==> config.mk <==
export PLATFORM = ihp-sg13g2
export DESIGN_NAME = hazard_scoreboard
export DESIGN_NICKNAME = d
export VERILOG_FILES = /design/src/rtl/hazard_scoreboard_pkg.sv /design/src/rtl/hazard_scoreboard_md_busy.sv /design/src/rtl/hazard_scoreboard.sv
export SDC_FILE = /design/constraint.sdc
export NUM_CORES = 1
export LEC_CHECK = 0
export ABC_AREA = 1
export BUFFER_PORTS_ARGS = -buffer_cell sg13g2_buf_2
export CORE_MARGIN = 20
export CORE_UTILIZATION = 58
export DETAILED_ROUTE_END_ITERATION = 6
export GPL_TIMING_DRIVEN = 0
export PLACE_DENSITY = 0.82
export SLEW_MARGIN = 20
export SYNTH_ARGS = -nofsm -noshare
export SYNTH_HDL_FRONTEND = slang
export SYNTH_SLANG_ARGS = --single-unit
==> constraint.sdc <==
create_clock -name HSB_i_Clk -period 1.4 [get_ports HSB_i_Clk]
set_input_delay 0.07 -clock HSB_i_Clk [delete_from_list [all_inputs] [get_ports HSB_i_Clk]]
set_output_delay 0.07 -clock HSB_i_Clk [all_outputs]
set_load 0.02 [all_outputs]
==> src/rtl/hazard_scoreboard_pkg.sv <==
// Shared hazard encodings: Tuse/Tnew conventions used by the decoder and the
// forwarding select codes driven by the scoreboard.
package hazard_scoreboard_pkg;

   localparam logic [3:0] T_USE_AT_D       = 4'd0;
   localparam logic [3:0] T_USE_AT_E       = 4'd1;
   localparam logic [3:0] T_USE_AT_M       = 4'd2;
   localparam logic [3:0] T_USE_NEVER_READ = 4'hF;

   localparam logic [3:0] T_NEW_NO_NEW    = 4'd0;
   localparam logic [3:0] T_NEW_AT_ID_EX  = 4'd1;
   localparam logic [3:0] T_NEW_AT_EX_MEM = 4'd2;
   localparam logic [3:0] T_NEW_AT_MEM_WB = 4'd3;

   localparam int unsigned FWD_SEL_OWN    = 0;
   localparam int unsigned FWD_SEL_ID_EX  = 1;
   localparam int unsigned FWD_SEL_EX_MEM = 2;
   localparam int unsigned FWD_SEL_MEM_WB = 3;

endpackage

==> src/rtl/hazard_scoreboard_md_busy.sv <==
// HI/LO busy tracker: a mult/div in E loads its latency, then the count
// drains to zero; busy while non-zero.
module hsb_md_busy #(
   parameter int unsigned MULT_LAT = 5,
   parameter int unsigned DIV_LAT  = 10,
   localparam int unsigned CW      = $clog2(DIV_LAT + 1)
) (
   input  logic clk_i,
   input  logic rst_i,
   input  logic start_i,
   input  logic is_div_i,
   output logic busy_o
);

   logic [CW-1:0] cnt_q, cnt_d;

   always_comb begin
      cnt_d = cnt_q;
      if (start_i) begin
         cnt_d = is_div_i ? CW'(DIV_LAT) : CW'(MULT_LAT);
      end else if (cnt_q != '0) begin
         cnt_d = cnt_q - CW'(1);
      end
   end

   always_ff @(posedge clk_i or posedge rst_i) begin
      if (rst_i) begin
         cnt_q <= '0;
      end else begin
         cnt_q <= cnt_d;
      end
   end

   assign busy_o = (cnt_q != '0);

endmodule

==> src/rtl/hazard_scoreboard.sv <==
// Tnew/Tuse hazard scoreboard for the 5-stage pipeline: tracks in-flight
// producers after D, raises the D stall and picks forwarding sources.
module hazard_scoreboard
   import hazard_scoreboard_pkg::*;
#(
   parameter int unsigned NUM_STAGES = 3,
   parameter int unsigned REG_AW     = 5,
   parameter int unsigned T_W        = 4,
   parameter int unsigned MULT_LAT   = 5,
   parameter int unsigned DIV_LAT    = 10,
   localparam int unsigned FW        = $clog2(NUM_STAGES + 1)
) (
   input  logic              HSB_i_Clk,
   input  logic              HSB_i_Reset,
   input  logic [REG_AW-1:0] HSB_i_RsD,
   input  logic [REG_AW-1:0] HSB_i_RtD,
   input  logic [T_W-1:0]    HSB_i_TuseRs,
   input  logic [T_W-1:0]    HSB_i_TuseRt,
   input  logic [T_W-1:0]    HSB_i_TnewD,
   input  logic [REG_AW-1:0] HSB_i_RegWAddrD,
   input  logic              HSB_i_MdStartD,
   input  logic              HSB_i_MdIsDivD,
   input  logic              HSB_i_MdUseD,
   output logic              HSB_o_Stall,
   output logic [FW-1:0]     HSB_o_FwdRsD,
   output logic [FW-1:0]     HSB_o_FwdRtD,
   output logic [FW-1:0]     HSB_o_FwdRsE,
   output logic [FW-1:0]     HSB_o_FwdRtE,
   output logic [FW-1:0]     HSB_o_FwdRtM,
   output logic              HSB_o_MdBusy
);

   localparam logic [T_W-1:0] TUSE_NEVER = T_W'(T_USE_NEVER_READ);
   localparam logic [T_W-1:0] TNEW_NONE  = T_W'(T_NEW_NO_NEW);
   localparam logic [FW-1:0]  FWD_OWN    = FW'(FWD_SEL_OWN);

   function automatic logic [T_W-1:0] dec_sat(input logic [T_W-1:0] t);
      return (t == '0) ? '0 : t - T_W'(1);
   endfunction

   function automatic logic slot_hit(input logic [REG_AW-1:0] addr,
                                     input logic [REG_AW-1:0] op);
      return (addr != '0) && (addr == op);
   endfunction

   logic [REG_AW-1:0] slot_addr_q [NUM_STAGES];
   logic [T_W-1:0]    slot_tnew_q [NUM_STAGES];
   logic [REG_AW-1:0] rs_e_q, rt_e_q, rt_m_q;
   logic              md_start_e_q, md_is_div_e_q;
   logic              md_busy;
   logic              stall, stall_rs, stall_rt, stall_md;
   logic              hit_rs_d, hit_rt_d, hit_rs_e, hit_rt_e, hit_rt_m;

   always_ff @(posedge HSB_i_Clk or posedge HSB_i_Reset) begin
      if (HSB_i_Reset) begin
         for (int k = 0; k < NUM_STAGES; k++) begin
            slot_addr_q[k] <= '0;
            slot_tnew_q[k] <= '0;
         end
         rs_e_q        <= '0;
         rt_e_q        <= '0;
         rt_m_q        <= '0;
         md_start_e_q  <= 1'b0;
         md_is_div_e_q <= 1'b0;
      end else begin
         for (int k = 1; k < NUM_STAGES; k++) begin
            slot_addr_q[k] <= slot_addr_q[k-1];
            slot_tnew_q[k] <= dec_sat(slot_tnew_q[k-1]);
         end
         if (stall) begin
            // Bubble into ID/EX: nothing produced, nothing consumed.
            slot_addr_q[0] <= '0;
            slot_tnew_q[0] <= '0;
            rs_e_q         <= '0;
            rt_e_q         <= '0;
            md_start_e_q   <= 1'b0;
            md_is_div_e_q  <= 1'b0;
         end else begin
            slot_addr_q[0] <= (HSB_i_TnewD == TNEW_NONE) ? '0 : HSB_i_RegWAddrD;
            slot_tnew_q[0] <= dec_sat(HSB_i_TnewD);
            rs_e_q         <= HSB_i_RsD;
            rt_e_q         <= HSB_i_RtD;
            md_start_e_q   <= HSB_i_MdStartD;
            md_is_div_e_q  <= HSB_i_MdIsDivD;
         end
         rt_m_q <= rt_e_q;
      end
   end

   // Lowest slot is scanned first; the hit flags shadow older producers.
   always_comb begin
      stall_rs     = 1'b0;
      stall_rt     = 1'b0;
      hit_rs_d     = 1'b0;
      hit_rt_d     = 1'b0;
      hit_rs_e     = 1'b0;
      hit_rt_e     = 1'b0;
      hit_rt_m     = 1'b0;
      HSB_o_FwdRsD = FWD_OWN;
      HSB_o_FwdRtD = FWD_OWN;
      HSB_o_FwdRsE = FWD_OWN;
      HSB_o_FwdRtE = FWD_OWN;
      HSB_o_FwdRtM = FWD_OWN;
      for (int k = 0; k < NUM_STAGES; k++) begin
         if (!hit_rs_d && slot_hit(slot_addr_q[k], HSB_i_RsD)) begin
            hit_rs_d = 1'b1;
            stall_rs = (HSB_i_TuseRs != TUSE_NEVER) && (slot_tnew_q[k] > HSB_i_TuseRs);
            if (slot_tnew_q[k] == '0) HSB_o_FwdRsD = FW'(k + 1);
         end
         if (!hit_rt_d && slot_hit(slot_addr_q[k], HSB_i_RtD)) begin
            hit_rt_d = 1'b1;
            stall_rt = (HSB_i_TuseRt != TUSE_NEVER) && (slot_tnew_q[k] > HSB_i_TuseRt);
            if (slot_tnew_q[k] == '0) HSB_o_FwdRtD = FW'(k + 1);
         end
         if (k >= 1 && !hit_rs_e && slot_hit(slot_addr_q[k], rs_e_q)) begin
            hit_rs_e = 1'b1;
            if (slot_tnew_q[k] == '0) HSB_o_FwdRsE = FW'(k + 1);
         end
         if (k >= 1 && !hit_rt_e && slot_hit(slot_addr_q[k], rt_e_q)) begin
            hit_rt_e = 1'b1;
            if (slot_tnew_q[k] == '0) HSB_o_FwdRtE = FW'(k + 1);
         end
         if (k >= 2 && !hit_rt_m && slot_hit(slot_addr_q[k], rt_m_q)) begin
            hit_rt_m = 1'b1;
            if (slot_tnew_q[k] == '0) HSB_o_FwdRtM = FW'(k + 1);
         end
      end
   end

   hsb_md_busy #(
      .MULT_LAT (MULT_LAT),
      .DIV_LAT  (DIV_LAT)
   ) u_md_busy (
      .clk_i    (HSB_i_Clk),
      .rst_i    (HSB_i_Reset),
      .start_i  (md_start_e_q),
      .is_div_i (md_is_div_e_q),
      .busy_o   (md_busy)
   );

   // A start still sitting in E has not loaded the counter yet.
   assign stall_md     = HSB_i_MdUseD & (md_busy | md_start_e_q);
   assign stall        = stall_rs | stall_rt | stall_md;
   assign HSB_o_Stall  = stall;
   assign HSB_o_MdBusy = md_busy;

endmodule

==> impl_metrics.csv, run 1 <==
group,metric,value,unit
placed_design,gp_congestion,0.5169,
sta,slew_headroom,90.15,%
setup_path,reg2reg_setup_slack,-20,ps
clock_network,cts_sinks,48,
worst_hold_path,hold_path_class,"primary input to register",
sta,timing.hold.ws,35.96,ps
power_and_ir_drop,p_per_area,636.8,nW/um^2
routing,wire_per_inst,22.60,um
clock_network,clk_latency,230,ps
setup_path,end_kind,"output port",
routing,wl_metal4,226,um
routing,drtIter0Drc,102,
setup_path,path_max_fanout,5,
logic_synthesis,yosysTopAreaCell,"dfrbpq_1",
setup_path,worstPathRequired,1330,ps
sta,rsz0062_at_grt,"true",
logic_synthesis,ys_types,24,
logic_synthesis,syn_avg_cell_area,15.35,um^2
sta,fin_skew,8.129,ps
placed_design,place_hpwl,7382,um
cells_and_area,diodes,0,
sta,worstMarginPinSlew,247.0,ps
die,die_y,135.3,um
grt,grt_overflow,0,
grt,grt_pass1_vias,2306,
grt,grt_max_degree,9,
die,die_w,135.3,um
job,cap_viol_max_count,0,
placed_design,place_area,5721,um^2
logic_synthesis,yosys_warnings,1,
grt,grt_antenna_before_repair,0,
clock_network,numCtsBuffers,9,
worst_hold_path,hp-start,"HSB_i_RtD[4]",
power_and_ir_drop,sw_frac_of_total,24.98,%
grt,track_usage,7.497,%
setup_path,worstReg2RegEnd,"rt_e_q[1]",
outcome,violations,"setup timing",
setup_path,arrival,1370,ps
sta,setup_viol,6,
logic_synthesis,synth_area_leaders,"dfrbpq_1 (45%), xnor2_1 (10%), nand2_1 (7.6%)",
logic_synthesis,synth-seq-area-share,44.66,%
logic_synthesis,synth.net_count,375,
cells_and_area,final_util,72.29,%
sta,drv_fanout,0,
placed_design,dp_cells,395,
sta,finalMaxSlewViolations,0,
logic_synthesis,yosysTopAreaCellShare,44.66,%
grt,grt_pass1_wl,14950,um
setup_path,start_kind,"register",
power_and_ir_drop,switchingPower,991.6,uW
cells_and_area,nNetsFinal,462,
sta,finalHoldViolations,0,
cells_and_area,finalNonFillerCells,428,
sta,max_freq,0.6921,GHz
sta,fin_crit,1445,ps
clock_network,root_buffer,"buf_4",
clock_network,clockBufferDepth,2,
routing,ant_nets,0,
routing,drt-pass1-iter-count,4,
power_and_ir_drop,p_clk_share,12.9,%
power_and_ir_drop,ir_drop,8.289,mV
routing,wl_metal3,3803,um
die,coreArea,8622,um^2
clock_network,cts_tree,"done",
logic_synthesis,synth_cells,343,
cells_and_area,fillers,396,
die,initial_core_util,61.07,%
outcome,status,"complete, but fails checks",
clock_network,clkTransAtPathRegs,40,ps
sta,worst_slack,-44.92,ps
die,dieArea,18300,um^2
power_and_ir_drop,internal-power,2977,uW
power_and_ir_drop,p_leak,0.1914,uW
die,rows,24,
routing,wl_metal2,5644,um
routing,vias,2375,
setup_path,path_class,"register to output port",
clock_network,cts-htree-levels,3,
cells_and_area,fin_area,6232,um^2
worst_hold_path,hold_path_end,"rt_e_q[4]",
placed_design,portBuffers,43,
die,nWellTaps,0,
power_and_ir_drop,pwr-share-seq,59.6,%
routing,drc,0,
worst_hold_path,min_path_cells,2,
setup_path,r2r_cells,13,
cells_and_area,drive_gt1_share,25.70,%
cells_and_area,area_delta_synth_final,18.37,%
setup_path,r2r-start,"slot_addr_q[12]",
die,io_pins,44,
power_and_ir_drop,total_power,3969,uW
routing,via_per_inst,5.549,
logic_synthesis,ys_ff_latch,48,
power_and_ir_drop,pwr-share-comb,27.6,%
routing,routed_wl,9673,um
logic_synthesis,netlist_area,5265,um^2
sta,final.period_utilization,103.2,%
cells in the mapped netlist:
cell type	count
nand2_1	55
nor2_2	11
nor3_1	5
or2_1	1
dfrbpq_1	48
a21o_1	2
buf_4	1
a21oi_1	7
nor4_1	4
buf_1	1
nand2b_1	3
a22oi_1	9
xor2_1	21
o21ai_1	10
nor2b_1	8
xnor2_1	37
nor2b_2	15
nor2_1	42
inv_1	33
nand2_2	5
nor3_2	1
nand3_1	15
buf_8	6
nand4_1	3
cell type report:
type | instances | area, um^2 | area share [%]
multi-input cells | 254 | 2613 | 41.92
flip-flops and latches | 48 | 2368 | 37.99
clock buffers | 9 | 130.6 | 2.096
inverters | 33 | 179.6 | 2.882
repair buffers | 76 | 778.4 | 12.49
plain buffers | 8 | 163.3 | 2.620
cells by family (layout without fill, tap and decap cells):
group,after synthesis,count (layout),synth area share (%)
xor+xnor,58,58,15.99
flops,48,48,44.66
compound gates,28,28,5.266
simple gates,168,168,27.57
buf+inv,41,126,6.513
state kept, by name, indices dropped and copies added, names as in the netlist:
register	cells
u_md_busy.cnt_q	4
md_start_e_q	1
rs_e_q	5
rt_m_q	5
slot_addr_q	15
rt_e_q	5
md_is_div_e_q	1
slot_tnew_q	12
critical path, stage by stage (launching register included):
cell      delay (ps)
dfrbpq_2         210
xor2_1           120
nor2_2            70
nand2_1           80
nor2_2           110
nor2_2            70
nand2_2           40
nand2_2           50
nor2_2            80
nand2_2           90
buf_8            100
buf_16            70
buf_16            70
worst max-delay path by stage:
stage / slack [ps] / startpoint / endpoint
finish: -40 / slot_addr_q[12] / HSB_o_Stall
global route: -160 / slot_addr_q[13] / HSB_o_Stall
CTS: -90 / slot_addr_q[13] / HSB_o_Stall
detailed placement: -210 / slot_addr_q[6] / HSB_o_Stall
global placement: -50 / HSB_i_Reset / slot_tnew_q[1]
floorplan: 260 / slot_tnew_q[1] / HSB_o_FwdRtM[1]
through the flow:
step / TNS, ps / setup slack, ps
2_1_floorplan: 0 / 260.2
3_3_place_gp: -1634 / -46.26
3_5_place_dp: -1272 / -207.7
4_1_cts: -86.47 / -86.47
5_1_grt: -921.4 / -159.6
6_report: -123.3 / -44.92
layer usage:
| layer | global-route usage (%) | up-vias | share of wire [%] |
|---|---|---|---|
| Metal3 | 10.52 | 43 | 39 |
| Metal4 | 0.1046 | 0 | 2.3 |
| Metal1 | - | 1289 | - |
| Metal5 | 0 | - | 0 |
| Metal2 | 20.66 | 1043 | 58 |
power groups by stage:
| stage | Clock [uW] | Combinational, uW | Sequential [uW] |
|---|---|---|---|
| finish | 512 | 1090 | 2360 |
| global route | 580 | 1200 | 2380 |
| CTS | 531 | 998 | 2360 |
| detailed placement | 0 | 948 | 2380 |
| global placement | 0 | 903 | 2370 |
| floorplan | 0 | 722 | 2330 |
placed cells by master, fill, tap and decap left out:
master         count
nand2_1           54
buf_2             43
dfrbpq_1          39
nor2_1            38
xnor2_1           37
inv_1             33
buf_1             24
xor2_1            21
nor2b_2           15
nor2_2            15
nand3_1           15
o21ai_1           10
buf_4             10
a22oi_1            9
dfrbpq_2           9
nor2b_1            8
dlygate4sd3_1      8
a21oi_1            7
nand2_2            6
buf_8              6
nor3_1             4
nand4_1            3
nor4_1             3
nand2b_1           2
nor3_2             2
a21o_1             2
buf_16             2
nand2b_2           1
or2_1              1
nor4_2             1
timing repair:
action	4_1_cts	5_1_grt
gates resized for setup	12	11
endpoints found under the setup margin	13	9
pin swaps	1	12
endpoints found under the hold margin	8	0
hold buffers	8	0
setup buffers	1	15
Note: power is estimated with default switching activity, not from simulation.
==> run 2: changes to the inputs <==
--- a/config.mk
+++ b/config.mk
@@ -8,10 +8,10 @@
 export ABC_AREA = 1
 export BUFFER_PORTS_ARGS = -buffer_cell sg13g2_buf_2
 export CORE_MARGIN = 20
-export CORE_UTILIZATION = 58
+export CORE_UTILIZATION = 53
 export DETAILED_ROUTE_END_ITERATION = 6
 export GPL_TIMING_DRIVEN = 0
-export PLACE_DENSITY = 0.82
+export PLACE_DENSITY = 0.76
 export SLEW_MARGIN = 20
 export SYNTH_ARGS = -nofsm -noshare
 export SYNTH_HDL_FRONTEND = slang
==> constraint.sdc (replaced) <==
create_clock -name HSB_i_Clk -period 1.61 [get_ports HSB_i_Clk]
set_input_delay 0.0805 -clock HSB_i_Clk [delete_from_list [all_inputs] [get_ports HSB_i_Clk]]
set_output_delay 0.0805 -clock HSB_i_Clk [all_outputs]
set_load 0.02 [all_outputs]
==> run 2 against run 1 <==
Effect of this change: flip-flop and latch count unchanged; hold slack improved by 13 ps; global-route usage decreased by 0.44 points; the flow now finishes without violations; clock skew decreased by 1.5 ps; via count decreased by 5.1%; utilization decreased by 7.8 points.
==> impl_metrics.csv, run 2 (same netlist as run 1, synthesis figures left out) <==
group,metric,value,unit
die,initial_core_util,56.08,%
job,cap_viol_max_count,0,
setup_path,path_max_fanout,8,
grt,grt_max_degree,9,
die,die_y,139.7,um
setup_path,critPathSlowestCell,"dfrbpq_1",
setup_path,end_kind,"output port",
die,die_w,139.7,um
cells_and_area,diodes,0,
cells_and_area,regMostFlops,"slot_addr_q",
clock_network,clockBufferDepth,2,
cells_and_area,area_delta_synth_final,14.96,%
routing,vias,2253,
cells_and_area,largestRegisters,"slot_addr_q x15, slot_tnew_q x12",
die,coreArea,9390,um^2
sta,finalMaxSlewViolations,0,
die,rows,25,
clock_network,clkTransAtPathRegs,50,ps
setup_path,cp_cell_sequence,"xor2_1 -> nor2_1 -> nand2_1 -> nor2_2 -> nor2_1 -> nand2_2 -> nand2_2 -> nor2_2 -> nand2_2 -> buf_8 -> buf_4 -> buf_2",
clock_network,clk_latency,230,ps
routing,wire_per_inst,22.86,um
clock_network,numCtsBuffers,9,
die,nWellTaps,0,
power_and_ir_drop,ir_drop,3.498,mV
grt,grt_overflow,0,
power_and_ir_drop,switchingPower,828.7,uW
grt,grt_pass1_vias,2364,
clock_network,cts_tree,"done",
die,io_pins,44,
clock_network,root_buffer,"buf_4",
sta,max_freq,0.6451,GHz
cells_and_area,drive_gt1_share,25.36,%
grt,grt_pass1_wl,15130,um
placed_design,place_area,5728,um^2
sta,rsz0062_at_grt,"true",
power_and_ir_drop,sw_frac_of_total,24.72,%
power_and_ir_drop,p_leak,0.2417,uW
sta,finalHoldViolations,0,
die,dieArea,19510,um^2
placed_design,portBuffers,43,
setup_path,cp.buffers_inverters,3,
sta,worstMarginPinSlew,236.3,ps
routing,drc,0,
sta,final.period_utilization,96.28,%
routing,routed_wl,9466,um
routing,via_per_inst,5.442,
routing,drt-pass1-iter-count,4,
power_and_ir_drop,pwr-share-seq,61.3,%
clock_network,cts_sinks,48,
clock_network,cts-htree-levels,3,
setup_path,worstPathRequired,1530,ps
grt,grt_antenna_before_repair,0,
grt,track_usage,7.059,%
placed_design,place_hpwl,7694,um
worst_hold_path,hold_path_class,"primary input to register",
cells_and_area,nNetsFinal,448,
cells_and_area,final_cell_mix,"nand2_1 (54), buf_2 (43), dfrbpq_1 (41)",
setup_path,crit_path_frequent_cell,"nand2_2",
placed_design,gp_congestion,0.5221,
cells_and_area,largest_register_ffs,15,
routing,ant_nets,0,
sta,fin_crit,1550,ps
power_and_ir_drop,internal-power,2524,uW
cells_and_area,fin_area,6053,um^2
power_and_ir_drop,p_per_area,554.0,nW/um^2
setup_path,start_kind,"register",
outcome,status,"finished clean",
sta,slew_headroom,90.58,%
cells_and_area,fillers,491,
cells_and_area,final_util,64.46,%
setup_path,path_class,"register to output port",
sta,drv_fanout,0,
cells_and_area,final_common_cell,"nand2_1",
setup_path,max_stage_delay,220,ps
power_and_ir_drop,pwr-share-comb,25.6,%
setup_path,arrival,1470,ps
routing,drtIter0Drc,133,
sta,setup_viol,0,
setup_path,crit_family,"simple AND/OR/NAND/NOR gates",
sta,fin_skew,6.634,ps
power_and_ir_drop,p_clk_share,13.1,%
run 2: cell count changes in the layout (fill, tap and decap cells not counted):
cell,previous run,this run
nor2_1,38,40
dfrbpq_1,39,41
nand2b_1,2,3
nor2_2,15,13
nor3_1,4,3
buf_1,24,11
nand2b_2,1,0
buf_4,10,11
nor3_2,2,3
buf_16,2,0
dfrbpq_2,9,7
run 2: layout make-up:
type / count / area [um^2] / area share, %
multi-input combinational: 254 / 2607 / 43.08
sequential: 48 / 2364 / 39.06
timing repair buffer: 62 / 607.8 / 10.04
inverter: 33 / 179.6 / 2.968
buffer: 8 / 163.3 / 2.698
clock buffer: 9 / 130.6 / 2.158
run 2: worst paths after layout:
| path | start | to | slack (ps) | depth (start not counted) |
|---|---|---|---|---|
| worst min register to register | rt_e_q[2] | rt_m_q[2] | 240 | 0 |
| min in group asynchronous | HSB_i_Reset | rt_m_q[3] | 250 | 3 |
| max in group asynchronous | HSB_i_Reset | slot_addr_q[8] | 1060 | 4 |
| worst min-delay path | HSB_i_TnewD[0] | slot_tnew_q[8] | 50 | 3 |
| worst max-delay path | slot_addr_q[13] | HSB_o_Stall | 60 | 12 |
| worst max register to register | slot_addr_q[13] | rt_e_q[4] | 310 | 11 |
run 2: tightest hold or removal path, cell delays in order:
cell     delay (ps)
buf_2            60
inv_1            40
nor2b_2          80
run 2: what timing repair did:
action / CTS / global route
resized for setup: 7 / 8
setup buffers: 1 / 0
setup endpoints to repair: 1 / 5
pin swaps: 1 / 1
hold buffers: 7 / 1
hold endpoints to repair: 7 / 1
run 2: metrics by stage:
stage	hold slack (ps)	total power, uW	setup WS (ps)	TNS (ps)	instances
floorplan	170.6	2656	459.7	0	343
global placement	223.6	2849	139.1	0	386
detailed placement	224.8	2893	-12.98	-12.98	396
CTS	18.53	3353	7.989	0	413
global route	25.73	3528	-64.64	-64.64	414
finish	48.47	3353	59.96	0	414
run 2: layer usage:
metal	track usage, %	wire length [um]
Metal2	19.35	5508
Metal3	9.967	3706
Metal4	0.1439	251
Metal5	0	0
run 2: power groups by stage:
stage	Combinational (uW)	Clock (uW)	Sequential (uW)
6_report	857	439	2060
5_1_grt	950	501	2080
4_1_cts	849	453	2050
3_5_place_dp	826	0	2070
3_3_place_gp	788	0	2060
2_1_floorplan	628	0	2030
==> run 3: changes to the inputs <==
--- a/config.mk
+++ b/config.mk
@@ -9,10 +9,12 @@
 export BUFFER_PORTS_ARGS = -buffer_cell sg13g2_buf_2
 export CORE_MARGIN = 20
 export CORE_UTILIZATION = 53
+export CTS_BUF_LIST = sg13g2_buf_2 sg13g2_buf_4 sg13g2_buf_8
 export DETAILED_ROUTE_END_ITERATION = 6
 export GPL_TIMING_DRIVEN = 0
 export PLACE_DENSITY = 0.76
 export SLEW_MARGIN = 20
 export SYNTH_ARGS = -nofsm -noshare
 export SYNTH_HDL_FRONTEND = slang
+export SYNTH_HIERARCHICAL = 1
 export SYNTH_SLANG_ARGS = --single-unit
==> run 3 against run 2 <==
Effect of this change: via count rose by 3.5%; cell area rose by 0.30%; clock power barely moved; clock skew fell by 2.9 ps; critical path depth fell by 1; routed wire length fell by 0.45%; final cell count fell by 0.24%; total power fell by 0.14%; non-clock buffer count fell by 2; utilization rose by 0.19 points; highest routed layer is now Metal5.
==> impl_metrics.csv, run 3 <==
group,metric,value,unit
power_and_ir_drop,p_per_area,551.5,nW/um^2
cells_and_area,regMostFlops,"slot_addr_q",
routing,drt-pass1-iter-count,4,
cells_and_area,final_util,64.66,%
die,coreArea,9390,um^2
setup_path,arrival,1430,ps
placed_design,place_area,5735,um^2
die,initial_core_util,56.31,%
setup_path,end_kind,"output port",
grt,grt_max_degree,9,
clock_network,cts_sinks,48,
cells_and_area,largest_register_ffs,15,
cells_and_area,area_delta_synth_final,14.82,%
routing,vias,2331,
die,dieArea,19570,um^2
routing,routed_wl,9423,um
grt,grt_pass1_vias,2309,
clock_network,numCtsBuffers,9,
outcome,status,"finished clean",
die,rows,25,
die,nWellTaps,0,
setup_path,reg2reg_setup_slack,330,ps
grt,grt_pass1_wl,14970,um
routing,ant_nets,0,
routing,drtIter0Drc,124,
setup_path,path_class,"register to output port",
sta,fin_tns_setup,0,ps
sta,fin_skew,3.690,ps
routing,wl_metal3,3655,um
die,die_y,139.9,um
logic_synthesis,synth-seq-area-share,44.48,%
sta,rsz0062_at_grt,"true",
setup_path,worstPathRequired,1530,ps
sta,finalMaxSlewViolations,0,
sta,timing.hold.ws,40.46,ps
sta,final.period_utilization,93.70,%
logic_synthesis,syn_avg_cell_area,15.37,um^2
logic_synthesis,yosysTopAreaCell,"dfrbpq_1",
clock_network,clockBufferDepth,2,
logic_synthesis,synth_area_leaders,"dfrbpq_1 (44%), xnor2_1 (12%), nand2_1 (6.9%)",
clock_network,cts-htree-levels,3,
sta,slew_headroom,90.91,%
sta,worstMarginPinSlew,227.9,ps
logic_synthesis,yosys_warnings,4,
cells_and_area,final_cell_mix,"nand2_1 (49), xnor2_1 (44), buf_2 (42)",
clock_network,root_buffer,"buf_4",
routing,wl_metal2,5404,um
clock_network,clk_latency,230,ps
cells_and_area,fin_area,6071,um^2
logic_synthesis,ys_types,24,
logic_synthesis,synth_commonest_cells,"nand2_1 (50), dfrbpq_1 (48), xnor2_1 (44)",
setup_path,start_kind,"register",
grt,grt_overflow,0,
grt,grt_antenna_before_repair,0,
routing,wire_per_inst,22.82,um
cells_and_area,diodes,0,
die,io_pins,44,
worst_hold_path,hold_path_class,"primary input to register",
placed_design,portBuffers,43,
sta,max_freq,0.6629,GHz
cells_and_area,final_common_cell,"nand2_1",
setup_path,path_max_fanout,8,
cells_and_area,drive_gt1_share,25.67,%
cells_and_area,nNetsFinal,447,
logic_synthesis,synthMostInstantiatedCell,"nand2_1",
logic_synthesis,netlist_area,5287,um^2
routing,wl_metal4,307,um
job,cap_viol_max_count,0,
logic_synthesis,yosysTopAreaCellShare,44.48,%
clock_network,cts_tree,"done",
sta,drv_fanout,0,
cells_and_area,largestRegisters,"slot_addr_q x15, slot_tnew_q x12",
sta,setup_viol,0,
die,die_w,139.9,um
logic_synthesis,synth.net_count,376,
sta,fin_crit,1509,ps
sta,finalHoldViolations,0,
logic_synthesis,ys_ff_latch,48,
placed_design,gp_congestion,0.5033,
cells_and_area,fillers,482,
power_and_ir_drop,p_leak,0.2453,uW
placed_design,place_hpwl,7524,um
routing,drc,0,
grt,track_usage,6.942,%
clock_network,clkTransAtPathRegs,40,ps
routing,via_per_inst,5.644,
logic_synthesis,synth_cells,344,
logic_synthesis,synth_flop_cell,"dfrbpq_1",
power_and_ir_drop,ir_drop,9.607,mV
## run 3: kinds of logic (layout without fill, tap and decap cells)
logic type / count (synthesis) / after routing / synth area share (%)
XOR/XNOR: 59 / 59 / 16.20
AO/OA/AOI/OAI: 30 / 30 / 5.554
AND/OR/NAND/NOR: 168 / 168 / 27.66
flip-flops: 48 / 48 / 44.48
buffers and inverters: 39 / 108 / 6.109
## run 3: critical path: stages (launching register included)
cell	delay, ps
dfrbpq_1	230
xnor2_1	130
nand2_2	80
nor2_2	70
nand2_2	100
nand3_1	80
nand2_2	60
nor2_2	70
nand2_2	80
buf_8	90
buf_4	120
buf_8	100
## run 3: worst paths after layout
path | from | end | depth (start not counted)
worst max-delay path | slot_addr_q[10] | HSB_o_Stall | 11
worst min-delay path | HSB_i_RsD[4] | rs_e_q[4] | 2
worst max register to register | slot_addr_q[10] | rt_e_q[2] | 11
worst min register to register | rt_e_q[0] | rt_m_q[0] | 0
max in group asynchronous | HSB_i_Reset | slot_addr_q[1] | 5
min in group asynchronous | HSB_i_Reset | u_md_busy/cnt_q[0] | 2
## run 3: timing repair
| action | 4_1_cts | 5_1_grt |
|---|---|---|
| setup buffers | 1 | 0 |
| pin swaps | 1 | 1 |
| setup endpoints to repair | 1 | 3 |
| cloned | 0 | 0 |
| resized for setup | 6 | 11 |
| hold endpoints to repair | 8 | 0 |
| hold buffers | 8 | 0 |
## run 3: power by group
part | internal [uW] | total (uW) | switching [uW]
combinational | 407 | 854 | 447
sequential | 1910 | 2050 | 139
clock | 205 | 440 | 234
## run 3: through the flow
| step | setup slack, ps | total power [uW] | std cells |
|---|---|---|---|
| after global placement | 223.9 | 2843 | 387 |
| final | 101.5 | 3348 | 413 |
| after floorplan | 450.4 | 2653 | 344 |
| after detailed placement | 14.50 | 2881 | 395 |
| after global routing | -36.20 | 3528 | 413 |
| after CTS | 31.45 | 3347 | 413 |
## run 3: layer usage
layer | GRT usage (%) | vias up | share of wire (%)
Metal2 | 19.34 | 1014 | 57
Metal5 | 0 | - | 0.58
Metal4 | 0 | 4 | 3.3
Metal1 | - | 1263 | -
Metal3 | 9.661 | 50 | 39
## run 3: final cells by class
class / count / area (um^2) / area share, %
multi-input combinational: 257 / 2642 / 43.51
sequential: 48 / 2368 / 39.00
buffer: 8 / 154.2 / 2.540
clock buffer: 9 / 130.6 / 2.152
timing repair buffer: 60 / 607.8 / 10.01
inverter: 31 / 168.7 / 2.779
